File: config.mk
export PLATFORM = ihp-sg13g2
export DESIGN_NAME = imem_fetch_unit_flat
export DESIGN_NICKNAME = d
export VERILOG_FILES = /design/src/rtl/fetch_pkg.sv /design/src/rtl/imem_fetch_unit_if.sv /design/src/rtl/fetch_line_buffer.sv /design/src/rtl/imem_fetch_unit.sv /design/src/flat_wrapper.sv
export SDC_FILE = /design/constraint.sdc
export NUM_CORES = 1
export LEC_CHECK = 0
export BUFFER_PORTS_ARGS = -buffer_cell sg13g2_buf_4
export CAP_MARGIN = 0
export CORE_UTILIZATION = 55
export CTS_CLUSTER_DIAMETER = 120
export CTS_CLUSTER_SIZE = 6
export DETAILED_ROUTE_END_ITERATION = 8
export PLACE_DENSITY_LB_ADDON = 0.2
export SLEW_MARGIN = 20
export SYNTH_ARGS = -nofsm -noshare
export SYNTH_HDL_FRONTEND = slang
export SYNTH_SLANG_ARGS = --single-unit
export TNS_END_PERCENT = 1
File: constraint.sdc
create_clock -name clk -period 1.8 [get_ports clk]
set_input_delay 0.36 -clock clk [delete_from_list [all_inputs] [get_ports clk]]
set_output_delay 0.36 -clock clk [all_outputs]
set_load 0.005 [all_outputs]
File: src/rtl/fetch_pkg.sv
// Shared types and defaults for the instruction-fetch responder.
package fetch_pkg;

   localparam int FETCH_ADDR_WIDTH = 32;
   localparam int FETCH_DATA_WIDTH = 32;
   localparam logic [31:0] FETCH_NOP_INSTR = 32'h0000_0000;

   typedef enum logic {
      IDLE = 1'b0,
      REQ  = 1'b1
   } fetch_state_t;

endpackage

File: src/rtl/imem_fetch_unit_if.sv
// Request/acknowledge link between the fetch unit (master) and instruction memory (slave).
interface imem_fetch_unit_if #(
   parameter int ADDR_WIDTH = 32,
   parameter int DATA_WIDTH = 32
);
   logic                  memReq;
   logic [ADDR_WIDTH-1:0] memAddr;
   logic                  memAck;
   logic [DATA_WIDTH-1:0] memRdata;

   modport master (output memReq, output memAddr, input memAck, input memRdata);
   modport slave  (input memReq, input memAddr, output memAck, output memRdata);
endinterface

File: src/rtl/fetch_line_buffer.sv
// Single-entry instruction buffer: one write port and a full-width address compare.
module fetch_line_buffer #(
   parameter int                    ADDR_WIDTH = 32,
   parameter int                    DATA_WIDTH = 32,
   parameter logic [DATA_WIDTH-1:0] NOP_INSTR  = '0
) (
   input  logic                  clk,
   input  logic                  reset,
   input  logic                  i_wr_en,
   input  logic [ADDR_WIDTH-1:0] i_wr_addr,
   input  logic [DATA_WIDTH-1:0] i_wr_data,
   input  logic [ADDR_WIDTH-1:0] i_lookup_addr,
   output logic                  o_match,
   output logic [DATA_WIDTH-1:0] o_data
);

   logic                  r_buf_valid;
   logic [ADDR_WIDTH-1:0] r_buf_addr;
   logic [DATA_WIDTH-1:0] r_buf_data;

   always_ff @(posedge clk) begin
      if (reset) begin
         r_buf_valid <= 1'b0;
         r_buf_addr  <= '0;
         r_buf_data  <= NOP_INSTR;
      end else if (i_wr_en) begin
         r_buf_valid <= 1'b1;
         r_buf_addr  <= i_wr_addr;
         r_buf_data  <= i_wr_data;
      end
   end

   assign o_match = r_buf_valid && (r_buf_addr == i_lookup_addr);
   assign o_data  = r_buf_data;

endmodule

File: src/rtl/imem_fetch_unit.sv
// Instruction-fetch responder: serves currPC from a one-entry buffer, otherwise
// fetches over a req/ack handshake and stalls the PC until the word arrives.
module imem_fetch_unit
   import fetch_pkg::*;
#(
   parameter int                    ADDR_WIDTH = FETCH_ADDR_WIDTH,
   parameter int                    DATA_WIDTH = FETCH_DATA_WIDTH,
   parameter logic [DATA_WIDTH-1:0] NOP_INSTR  = FETCH_NOP_INSTR,
   parameter int                    CNT_WIDTH  = 16
) (
   input  logic                  clk,
   input  logic                  reset,
   input  logic [ADDR_WIDTH-1:0] i_currPC,
   imem_fetch_unit_if.master     mem,
   output logic [DATA_WIDTH-1:0] o_InstrF,
   output logic                  o_InstrValidF,
   output logic                  o_StallFetch,
   output logic                  o_AlignErrF,
   output logic [CNT_WIDTH-1:0]  o_missCount
);

   // state | meaning
   // IDLE  | no request outstanding; a miss on an aligned PC issues one
   // REQ   | memReq/memAddr held until memAck fills the buffer

   fetch_state_t          r_state;
   logic                  r_mem_req;
   logic [ADDR_WIDTH-1:0] r_mem_addr;
   logic [CNT_WIDTH-1:0]  r_miss_count;

   logic                  w_buf_match;
   logic [DATA_WIDTH-1:0] w_buf_data;
   logic                  w_buf_wr;
   logic                  w_align_err;
   logic                  w_hit;
   logic                  w_miss;

   assign w_align_err = |i_currPC[1:0];
   assign w_hit       = w_buf_match && !w_align_err;
   assign w_miss      = !w_hit && !w_align_err;
   // Acks seen outside REQ are spurious and must not touch the buffer.
   assign w_buf_wr    = (r_state == REQ) && mem.memAck;

   fetch_line_buffer #(
      .ADDR_WIDTH (ADDR_WIDTH),
      .DATA_WIDTH (DATA_WIDTH),
      .NOP_INSTR  (NOP_INSTR)
   ) u_line_buffer (
      .clk           (clk),
      .reset         (reset),
      .i_wr_en       (w_buf_wr),
      .i_wr_addr     (r_mem_addr),
      .i_wr_data     (mem.memRdata),
      .i_lookup_addr (i_currPC),
      .o_match       (w_buf_match),
      .o_data        (w_buf_data)
   );

   always_ff @(posedge clk) begin
      if (reset) begin
         r_state      <= IDLE;
         r_mem_req    <= 1'b0;
         r_mem_addr   <= '0;
         r_miss_count <= '0;
      end else begin
         case (r_state)
            IDLE: begin
               if (w_miss) begin
                  r_state    <= REQ;
                  r_mem_req  <= 1'b1;
                  r_mem_addr <= i_currPC;
                  if (r_miss_count != {CNT_WIDTH{1'b1}})
                     r_miss_count <= r_miss_count + {{(CNT_WIDTH-1){1'b0}}, 1'b1};
               end
            end
            REQ: begin
               // A redirect does not abort the request; the fill still lands.
               if (mem.memAck) begin
                  r_state   <= IDLE;
                  r_mem_req <= 1'b0;
               end
            end
            default: begin
               r_state   <= IDLE;
               r_mem_req <= 1'b0;
            end
         endcase
      end
   end

   assign mem.memReq    = r_mem_req;
   assign mem.memAddr   = r_mem_addr;
   assign o_InstrF      = w_hit ? w_buf_data : NOP_INSTR;
   assign o_InstrValidF = w_hit;
   assign o_StallFetch  = w_miss;
   assign o_AlignErrF   = w_align_err;
   assign o_missCount   = r_miss_count;

endmodule

File: src/flat_wrapper.sv
// flat-port wrapper written by rule: the top's interface ports become plain ports
module imem_fetch_unit_flat import fetch_pkg::*;
#(
   parameter int                    ADDR_WIDTH = FETCH_ADDR_WIDTH,
   parameter int                    DATA_WIDTH = FETCH_DATA_WIDTH,
   parameter logic [DATA_WIDTH-1:0] NOP_INSTR  = FETCH_NOP_INSTR,
   parameter int                    CNT_WIDTH  = 16
)
  (clk, reset, i_currPC, o_InstrF, o_InstrValidF, o_StallFetch, o_AlignErrF, o_missCount, mem_memReq, mem_memAddr, mem_memAck, mem_memRdata);
  imem_fetch_unit_if #(.ADDR_WIDTH(ADDR_WIDTH), .DATA_WIDTH(DATA_WIDTH)) mem_i ();
  input  logic clk;
  input  logic reset;
  input  logic [ADDR_WIDTH-1:0] i_currPC;
  output logic [DATA_WIDTH-1:0] o_InstrF;
  output logic o_InstrValidF;
  output logic o_StallFetch;
  output logic o_AlignErrF;
  output logic [CNT_WIDTH-1:0] o_missCount;
  output wire logic [$bits(mem_i.memReq)-1:0] mem_memReq;
  output wire logic [$bits(mem_i.memAddr)-1:0] mem_memAddr;
  input wire logic [$bits(mem_i.memAck)-1:0] mem_memAck;
  input wire logic [$bits(mem_i.memRdata)-1:0] mem_memRdata;
  assign mem_memReq = mem_i.memReq;
  assign mem_memAddr = mem_i.memAddr;
  assign mem_i.memAck = mem_memAck;
  assign mem_i.memRdata = mem_memRdata;
  imem_fetch_unit #(.ADDR_WIDTH(ADDR_WIDTH), .DATA_WIDTH(DATA_WIDTH), .NOP_INSTR(NOP_INSTR), .CNT_WIDTH(CNT_WIDTH)) u_core (.clk(clk), .reset(reset), .i_currPC(i_currPC), .mem(mem_i), .o_InstrF(o_InstrF), .o_InstrValidF(o_InstrValidF), .o_StallFetch(o_StallFetch), .o_AlignErrF(o_AlignErrF), .o_missCount(o_missCount));
endmodule
==> flow_summary.toml, run 1 <==
[worst_setup_path]
slowest_stage = "and3_2"
worstSetupEndpointType = "output pin"
crit_required_ns = 1.44
cp_cell_sequence = "xnor2_1 -> nand4_1 -> nor4_2 -> and3_2 -> buf_8 -> buf_16 -> and2_1 -> buf_4"
slowest_delay_ns = 0.24
crit_arrival_ns = 1.71
cp_top_family = "simple AND/OR/NAND/NOR gates"
crit_fanout = 8
critPathKind = "register to output pin"
critPathLaunchType = "register"
critical_path_buf_inv_count = 3

[synthesis]
syn_area_per_cell_um2 = 16.8
netlist_instances = 649
synth-seq-cells = 115
ys_seq_area_frac = 0.518
synth_top_cell_by_area = "dfrbpq_1"
synth_warnings = 1
syn_area_mm2 = 0.0109
synth_top_area_share = 0.518
synth.distinct_cells = 31
synth_area_leaders = "dfrbpq_1 52%, nand2_1 9.1%, mux2_1 6.3%"

[status]
status = "complete, but fails checks"
violations = "fanout limit, setup timing"

[die]
tap_cells = 0
dieArea_mm2 = 0.0309
io_pins = 151
start_util = 0.571
fp.dieW_um = 176
placementRows = 36
die_y_um = 176
core_mm2 = 0.0191

[placement]
gp_congestion = 0.564
post-dp-hpwl_um = 19300
portBuffers = 150

[timing]
drv_slew = 0
slew_headroom = 0.885
drv_fanout = 1
setup_viol = 34
hold_slack_ns = 0.162
clock_skew_ns = 0.0147
worst_slack_ns = -0.273
period_share = 1.15
worst_slew_pin_slew_ns = 0.287
fmax_mhz = 482
period_minus_slack_ns = 2.07
hold_violations = 0
rsz0062_at_grt = "yes"

[clocking]
htree_levels = 5
clockBufferDepth = 3
clk_root_buffer_cell = "buf_8"
clk_latency_ns = 0.37
cts_tree = "built"
cts_buffers = 49
clk_pin_slew_ns = 0.03
cts_num_sinks = 115

[layout]
n_antenna_cell = 0
drive_gt1_frac = 0.224
nNetsFinal = 1078
finish.utilization = 0.834
syn_to_final_growth_pct = 46.1

[detailed_routing]
drt-initial-drc-count = 314
drc = 0
postRouteWirelength_um = 26200
postRouteAntennaNets = 0
first_pass_iters = 5
vias_per_cell = 5.55
vias = 5675
wire_per_inst_um = 25.6

[grt]
track_usage = 0.115
grt_pass1_wl_um = 39900
antenna_found_initial = 0
grt_pass1_vias = 5660
grt_overflow = 0
grt_start_max_net_pins = 17

[power]
irDropWorstVdd_mv = 9.45
p_leak_nw = 347
p_per_area_mw_per_mm2 = 484

[job]
drv_cap = 0

[hold_path]
hp-class = "input port to register"
metal layers:
| metal | track usage | part of all wire | wire length (um) |
|---|---|---|---|
| Metal3 | 0.157 | 0.39 | 10200 |
| Metal4 | 0.00865 | 0.060 | 1560 |
| Metal2 | 0.312 | 0.55 | 14500 |
| Metal5 | 0 | 0 | 0 |
kinds of logic (layout without fill, tap and decap cells):
group / after synthesis / in the layout / share of synthesized area
flops: 115 / 115 / 0.518
xor+xnor: 21 / 21 / 0.0280
simple gates: 343 / 343 / 0.273
mux: 38 / 38 / 0.0633
compound gates: 78 / 78 / 0.0665
buf+inv: 53 / 312 / 0.0508
other cells: 1 / 115 / 0.000667
stage by stage:
step | setup TNS (ns) | instance area (um2) | power [mW] | setup slack [ns] | instances
6_report | -8.27 | 15900 | 7.69 | -0.273 | 1022
5_1_grt | -11.81 | 15900 | 7.89 | -0.380 | 1022
4_1_cts | -8.25 | 15800 | 7.70 | -0.277 | 1022
3_5_place_dp | -7.26 | 14100 | 3.99 | -0.166 | 955
3_3_place_gp | -6.29 | 14100 | 3.98 | -0.144 | 955
2_1_floorplan | 0 | 11700 | 3.79 | 0.254 | 763
flip-flops by register name, indices dropped and copies added, names as in the netlist:
name                              cells
u_core.mem.memAddr                   32
u_core.mem.memReq                     1
u_core.o_missCount                   16
u_core.r_state                        1
u_core.u_line_buffer.o_data          32
u_core.u_line_buffer.r_buf_addr      32
u_core.u_line_buffer.r_buf_valid      1
layout make-up:
class	count	area, um2
clock buffers	49	1500
repair buffers	240	3100
tie cells	115	835
multi-input cells	480	4700
fillers	679	3170
flip-flops and latches	115	5640
clock inverters	13	70.8
inverters	10	54.4
worst reg2reg max path: cells and delay by family (launching register included):
| kind | cells | stage delay, ns |
|---|---|---|
| multiplexers | 1 | 0.16 |
| buffers and inverters | 3 | 0.32 |
| XOR/XNOR | 1 | 0.20 |
| flip-flops | 1 | 0.20 |
| AND/OR/NAND/NOR | 4 | 0.66 |
synthesized netlist by cell type, drive strengths merged:
master / n
nand3: 7
a221oi: 2
and3: 7
nand2b: 24
buf: 43
nor2: 18
nor2b: 67
inv: 10
tiehi: 1
a22oi: 1
xnor2: 21
mux2: 38
o21ai: 5
or4: 2
dfrbpq: 115
nand4: 24
a21oi: 69
and2: 35
and4: 1
nand2: 138
or3: 2
a21o: 1
nor4: 8
nor3: 10
what timing repair did:
item | CTS | global route
cloned | 0 | 0
gates resized for setup | 6 | 14
hold buffers | 0 | 0
pin swaps | 10 | 1
endpoints found under the setup margin | 34 | 44
setup buffers | 5 | 0
worst paths after layout:
| path | start | endpoint | slack [ns] | cells past startpoint |
|---|---|---|---|---|
| setup / recovery | u_core.u_line_buffer.r_buf_addr[27] | o_InstrF[21] | -0.27 | 8 |
| setup reg to reg | u_core.u_line_buffer.r_buf_addr[27] | u_core.mem.memAddr[26] | 0.13 | 9 |
| hold reg to reg | u_core.u_line_buffer.o_data[10] | u_core.u_line_buffer.o_data[10] | 0.30 | 2 |
| hold / removal | mem_memRdata[23] | u_core.u_line_buffer.o_data[23] | 0.16 | 3 |
power by group:
group / total (mW) / switching [mW] / internal (mW)
logic: 0.411 / 0.194 / 0.216
clock network: 3.71 / 1.06 / 2.65
registers: 3.57 / 0.0289 / 3.54
total: 7.69 / 1.28 / 6.41
cell usage in the layout (no fill, tap or decap), drive strengths merged, types with 2 or more instances in the layout:
cell type	instances
buf	289
nand2	138
tiehi	115
dfrbpq	115
a21oi	69
nor2b	67
mux2	38
and2	35
nand4	24
nand2b	24
inv	23
xnor2	21
nor2	18
nor3	10
nor4	8
nand3	7
and3	7
o21ai	5
a221oi	2
or3	2
or4	2
Note: power is estimated with default switching activity, not from simulation.
==> run 2, diff against run 1 <==
--- a/config.mk
+++ b/config.mk
@@ -7,7 +7,9 @@
 export LEC_CHECK = 0
 export BUFFER_PORTS_ARGS = -buffer_cell sg13g2_buf_4
 export CAP_MARGIN = 0
-export CORE_UTILIZATION = 55
+export CELL_PAD_IN_SITES_DETAIL_PLACEMENT = 1
+export CELL_PAD_IN_SITES_GLOBAL_PLACEMENT = 1
+export CORE_UTILIZATION = 43
 export CTS_CLUSTER_DIAMETER = 120
 export CTS_CLUSTER_SIZE = 6
 export DETAILED_ROUTE_END_ITERATION = 8
==> flow_summary.toml, run 2 (synthesized netlist as in run 1, its figures left out) <==
[worst_setup_path]
reg2reg_depth = 13
critical_path_buf_inv_count = 4
cp_num_cells = 9
regToRegSetupSlack_ns = -0.11
r2r_end = "u_core.o_missCount[1]"
critPathKind = "register to output pin"
cp_cell_sequence = "xnor2_1 -> buf_2 -> nand4_1 -> nor4_2 -> and3_1 -> buf_8 -> buf_8 -> and2_1 -> buf_8"
crit_fanout = 8
crit_arrival_ns = 1.63
slowest_delay_ns = 0.19
crit_end = "o_InstrF[16]"
crit_start = "u_core.u_line_buffer.r_buf_addr[14]"
crit-reg2reg-launch = "u_core.u_line_buffer.r_buf_addr[25]"
cp_common_cell = "buf_8"
slowest_stage = "dfrbpq_2"
critPathLaunchType = "register"
cp_top_family = "simple AND/OR/NAND/NOR gates"
worstSetupEndpointType = "output pin"
crit_required_ns = 1.44

[grt]
antenna_found_initial = 0
grt_overflow = 0
grt_pass1_vias = 6172
track_usage = 0.104
grt_pass1_wl_um = 44400
grt_start_max_net_pins = 17

[detailed_routing]
postRouteAntennaNets = 0
drt-initial-drc-count = 314
first_pass_iters = 4
vias = 5644
drc = 0
vias_per_cell = 5.44
wire_per_inst_um = 27.8
postRouteWirelength_um = 28800

[layout]
layout.area.seq_mm2 = 0.00565
nNetsFinal = 1094
syn_to_final_growth_pct = 48.5
fill_cells = 1564
final_cells = 1038
final_common_cell = "buf_4"
final_area_mm2 = 0.0162
drive_gt1_frac = 0.250
multi_input_area_mm2 = 0.00476
final_cell_mix = "144 x buf_4, 137 x nand2_1, 115 x tiehi"
n_antenna_cell = 0

[clocking]
clk_latency_ns = 0.37
cts_buffers = 49
clk_root_buffer_cell = "buf_8"
clk_pin_slew_ns = 0.03
holdBufCountCts = 0
cts_tree = "built"
htree_levels = 5
cts_num_sinks = 115
clockBufferDepth = 3

[status]
violations = "fanout limit, setup timing"
status = "complete, but fails checks"

[timing]
period_minus_slack_ns = 1.99
hold_violations = 0
period_share = 1.11
clock_skew_ns = 0.00691
rsz0062_at_grt = "yes"
drv_slew = 0
drv_fanout = 1
setup_viol = 50
fmax_mhz = 502
worst_slew_pin_slew_ns = 0.340
worst_slack_ns = -0.191
slew_headroom = 0.864

[power]
p_leak_nw = 543
irDropWorstVdd_mv = 13.9
seqPwrFrac = 0.463
p_comb_frac = 0.056
internal-power_mw = 6.42
swShare = 0.168
p_per_area_mw_per_mm2 = 477
clkPwrFrac = 0.481
finalPower_mw = 7.71
p_sw_mw = 1.29

[die]
placementRows = 41
fp.dieW_um = 194
dieArea_mm2 = 0.0377
die_y_um = 194
io_pins = 151
tap_cells = 0
start_util = 0.443
core_mm2 = 0.0245

[placement]
portBuffers = 150
placed_area_mm2 = 0.0141
dp_cells = 949
post-dp-hpwl_um = 21300
gp_congestion = 0.533
pre_cts_ws_ns = -0.114

[hold_path]
hp-class = "input port to register"

[job]
drv_cap = 0
==> run 2: cell count changes in the layout (fill, tap and decap cells not counted), moves of 2 or more <==
cell	change
nor3_1	-5
buf_4	-3
buf_2	+17
buf_8	+9
nor3_2	+5
dfrbpq_2	+4
buf_16	-2
buf_1	-5
dfrbpq_1	-4
==> run 2: power groups by stage <==
stage / clock (mW) / sequential, mW / combinational [mW]
floorplan: 0 / 3.59 / 0.207
global placement: 0 / 3.59 / 0.388
detailed placement: 0 / 3.60 / 0.400
CTS: 3.74 / 3.57 / 0.420
global route: 3.87 / 3.58 / 0.470
finish: 3.71 / 3.57 / 0.429
==> run 2: how the worst min path moves through the flow <==
stage | slack (ns) | startpoint | cells past startpoint | to
2_1_floorplan | 0.28 | u_core.u_line_buffer.o_data[0] | 2 | u_core.u_line_buffer.o_data[0]
3_3_place_gp | 0.29 | u_core.u_line_buffer.o_data[17] | 2 | u_core.u_line_buffer.o_data[17]
3_5_place_dp | 0.29 | u_core.u_line_buffer.o_data[6] | 2 | u_core.u_line_buffer.o_data[6]
4_1_cts | 0.15 | mem_memRdata[31] | 3 | u_core.u_line_buffer.o_data[31]
5_1_grt | 0.15 | mem_memRdata[10] | 3 | u_core.u_line_buffer.o_data[10]
6_report | 0.17 | mem_memRdata[31] | 3 | u_core.u_line_buffer.o_data[31]
==> run 2: final cells by class <==
class,count,share of cell area
Tie cell,115,0.0516
Clock buffer,49,0.0931
Multi-Input combinational cell,480,0.294
Sequential cell,115,0.349
Timing Repair Buffer,256,0.204
Inverter,10,0.00337
Clock inverter,13,0.00438
==> run 2: stage by stage <==
step,TNS (ns),hold WS (ns),util
global route,-12.35,0.149,0.658
CTS,-5.88,0.149,0.652
finish,-6.90,0.169,0.658
detailed placement,-2.96,0.292,0.573
global placement,-1.80,0.286,0.573
floorplan,0,0.277,-
==> run 2: metal layers <==
metal	track usage	vias up	routed length, um
Metal1	-	2903	-
Metal2	0.284	2613	16600
Metal3	0.140	128	11100
Metal4	0.00851	0	1180
Metal5	0	-	0
==> run 2: timing repair <==
action / in CTS / in global routing
resized for setup: 19 / 31
setup endpoints to repair: 34 / 54
pin swaps: 24 / 18
setup buffers: 26 / 4
==> run 2: worst register-to-register path, stage delays in order (launching register included) <==
cell and delay [ns]:
dfrbpq_2 0.19, xnor2_1 0.17, buf_1 0.13, buf_1 0.08
buf_1 0.07, buf_1 0.07, buf_2 0.08, buf_2 0.07
nand4_1 0.17, nor4_2 0.20, and3_2 0.26, buf_2 0.12
nor3_1 0.05, mux2_1 0.15
==> run 3, diff against run 2 <==
--- a/config.mk
+++ b/config.mk
@@ -6,10 +6,10 @@
 export NUM_CORES = 1
 export LEC_CHECK = 0
 export BUFFER_PORTS_ARGS = -buffer_cell sg13g2_buf_4
-export CAP_MARGIN = 0
+export CAP_MARGIN = 10
 export CELL_PAD_IN_SITES_DETAIL_PLACEMENT = 1
 export CELL_PAD_IN_SITES_GLOBAL_PLACEMENT = 1
-export CORE_UTILIZATION = 43
+export CORE_UTILIZATION = 35
 export CTS_CLUSTER_DIAMETER = 120
 export CTS_CLUSTER_SIZE = 6
 export DETAILED_ROUTE_END_ITERATION = 8
==> flow_summary.toml, run 3 (synthesized netlist as in run 1, its figures left out) <==
[layout]
fill_cells = 2076
drive_gt1_frac = 0.233
final_common_cell = "buf_4"
n_antenna_cell = 0
syn_to_final_growth_pct = 49.0
final_area_mm2 = 0.0162
final_cell_mix = "139 x buf_4, 136 x nand2_1, 115 x tiehi"
nNetsFinal = 1103

[worst_setup_path]
slowest_stage = "and3_2"
critPathLaunchType = "register"
crit_fanout = 8
crit-reg2reg-launch = "u_core.u_line_buffer.r_buf_addr[23]"
regToRegSetupSlack_ns = -0.33
slowest_delay_ns = 0.25
cp_cell_sequence = "xnor2_1 -> nand4_1 -> nor4_2 -> and3_2 -> buf_8 -> buf_16 -> and2_2 -> buf_8"
crit_required_ns = 1.44
cp_common_cell = "buf_8"
crit_start = "u_core.u_line_buffer.r_buf_addr[26]"
worstSetupEndpointType = "output pin"
crit_arrival_ns = 1.80
critPathKind = "register to output pin"

[timing]
drv_slew = 0
rsz0062_at_grt = "yes"
worst_slew_pin_slew_ns = 0.324
clock_skew_ns = 0.00930
hold_slack_ns = 0.165
drv_fanout = 1
fmax_mhz = 462
hold_violations = 0
period_minus_slack_ns = 2.16
period_share = 1.20
slew_headroom = 0.871
worst_slack_ns = -0.363
setup_viol = 54

[status]
violations = "fanout limit, setup timing"
status = "complete, but fails checks"

[job]
drv_cap = 0

[clocking]
clk_root_buffer_cell = "buf_8"
cts_num_sinks = 115
clockBufferDepth = 3
cts_buffers = 49
holdBufCountCts = 0
htree_levels = 5
clk_pin_slew_ns = 0.02
clk_latency_ns = 0.37
cts_tree = "built"

[detailed_routing]
wire_per_inst_um = 26.1
postRouteAntennaNets = 0
first_pass_iters = 4
drt-initial-drc-count = 353
vias_per_cell = 5.22
postRouteWirelength_um = 27300
vias = 5463
drc = 0

[hold_path]
hp-class = "input port to register"
hold_start = "mem_memRdata[27]"

[placement]
post-dp-hpwl_um = 21700
portBuffers = 150
gp_congestion = 0.530
placed_area_mm2 = 0.0142

[power]
p_leak_nw = 915
irDropWorstVdd_mv = 18.3
finalPower_mw = 7.67
p_per_area_mw_per_mm2 = 473

[die]
tap_cells = 0
io_pins = 151
fp.dieW_um = 211
core_mm2 = 0.0305
placementRows = 46
dieArea_mm2 = 0.0447
start_util = 0.356
die_y_um = 211

[grt]
grt_start_max_net_pins = 17
track_usage = 0.0830
grt_pass1_vias = 6033
grt_pass1_wl_um = 42400
grt_overflow = 0
antenna_found_initial = 0
## run 3: worst paths after layout
path / to / depth (start not counted)
worst max register to register: u_core.o_missCount[1] / 19
worst min register to register: u_core.u_line_buffer.o_data[15] / 2
worst max-delay path: o_InstrF[6] / 8
worst min-delay path: u_core.u_line_buffer.o_data[27] / 3
## run 3: stage by stage
stage	setup TNS, ns	worst slack (ns)	std cells	util
finish	-16.35	-0.363	1047	0.531
floorplan	0	0.254	763	-
global placement	-8.34	-0.153	964	0.465
detailed placement	-12.72	-0.242	964	0.465
global route	-23.29	-0.469	1047	0.531
CTS	-12.52	-0.315	1046	0.527
## run 3: cell type report
| cell class | count | area (um2) | share of cell area |
|---|---|---|---|
| sequential | 115 | 5640 | 0.347 |
| clock inverter | 13 | 70.8 | 0.00436 |
| timing repair buffer | 265 | 3390 | 0.209 |
| clock buffer | 49 | 1500 | 0.0927 |
| tie | 115 | 835 | 0.0514 |
| inverter | 10 | 54.4 | 0.00336 |
| multi-input combinational | 480 | 4730 | 0.292 |
## run 3: timing repair
action,CTS,global route
setup buffers,20,3
gates resized for setup,21,20
setup endpoints to repair,59,81
pin swaps,28,3
## run 3: per-layer routing
layer,up-vias,routed length (um),global-route usage
Metal5,-,0,0
Metal1,2923,-,-
Metal2,2469,15300,0.212
Metal4,0,627,0.00277
Metal3,71,11400,0.127
## run 3: power breakdown
part	switching (mW)	internal (mW)
Sequential	0.0284	3.54
Clock	1.03	2.65
Combinational	0.197	0.224
Total	1.25	6.42
## run 3: critical path: cells and delay by family (launching register included)
| kind | cells | cell delay, ns |
|---|---|---|
| simple gates | 4 | 0.78 |
| xor+xnor | 1 | 0.19 |
| flops | 1 | 0.19 |
| buf+inv | 3 | 0.26 |
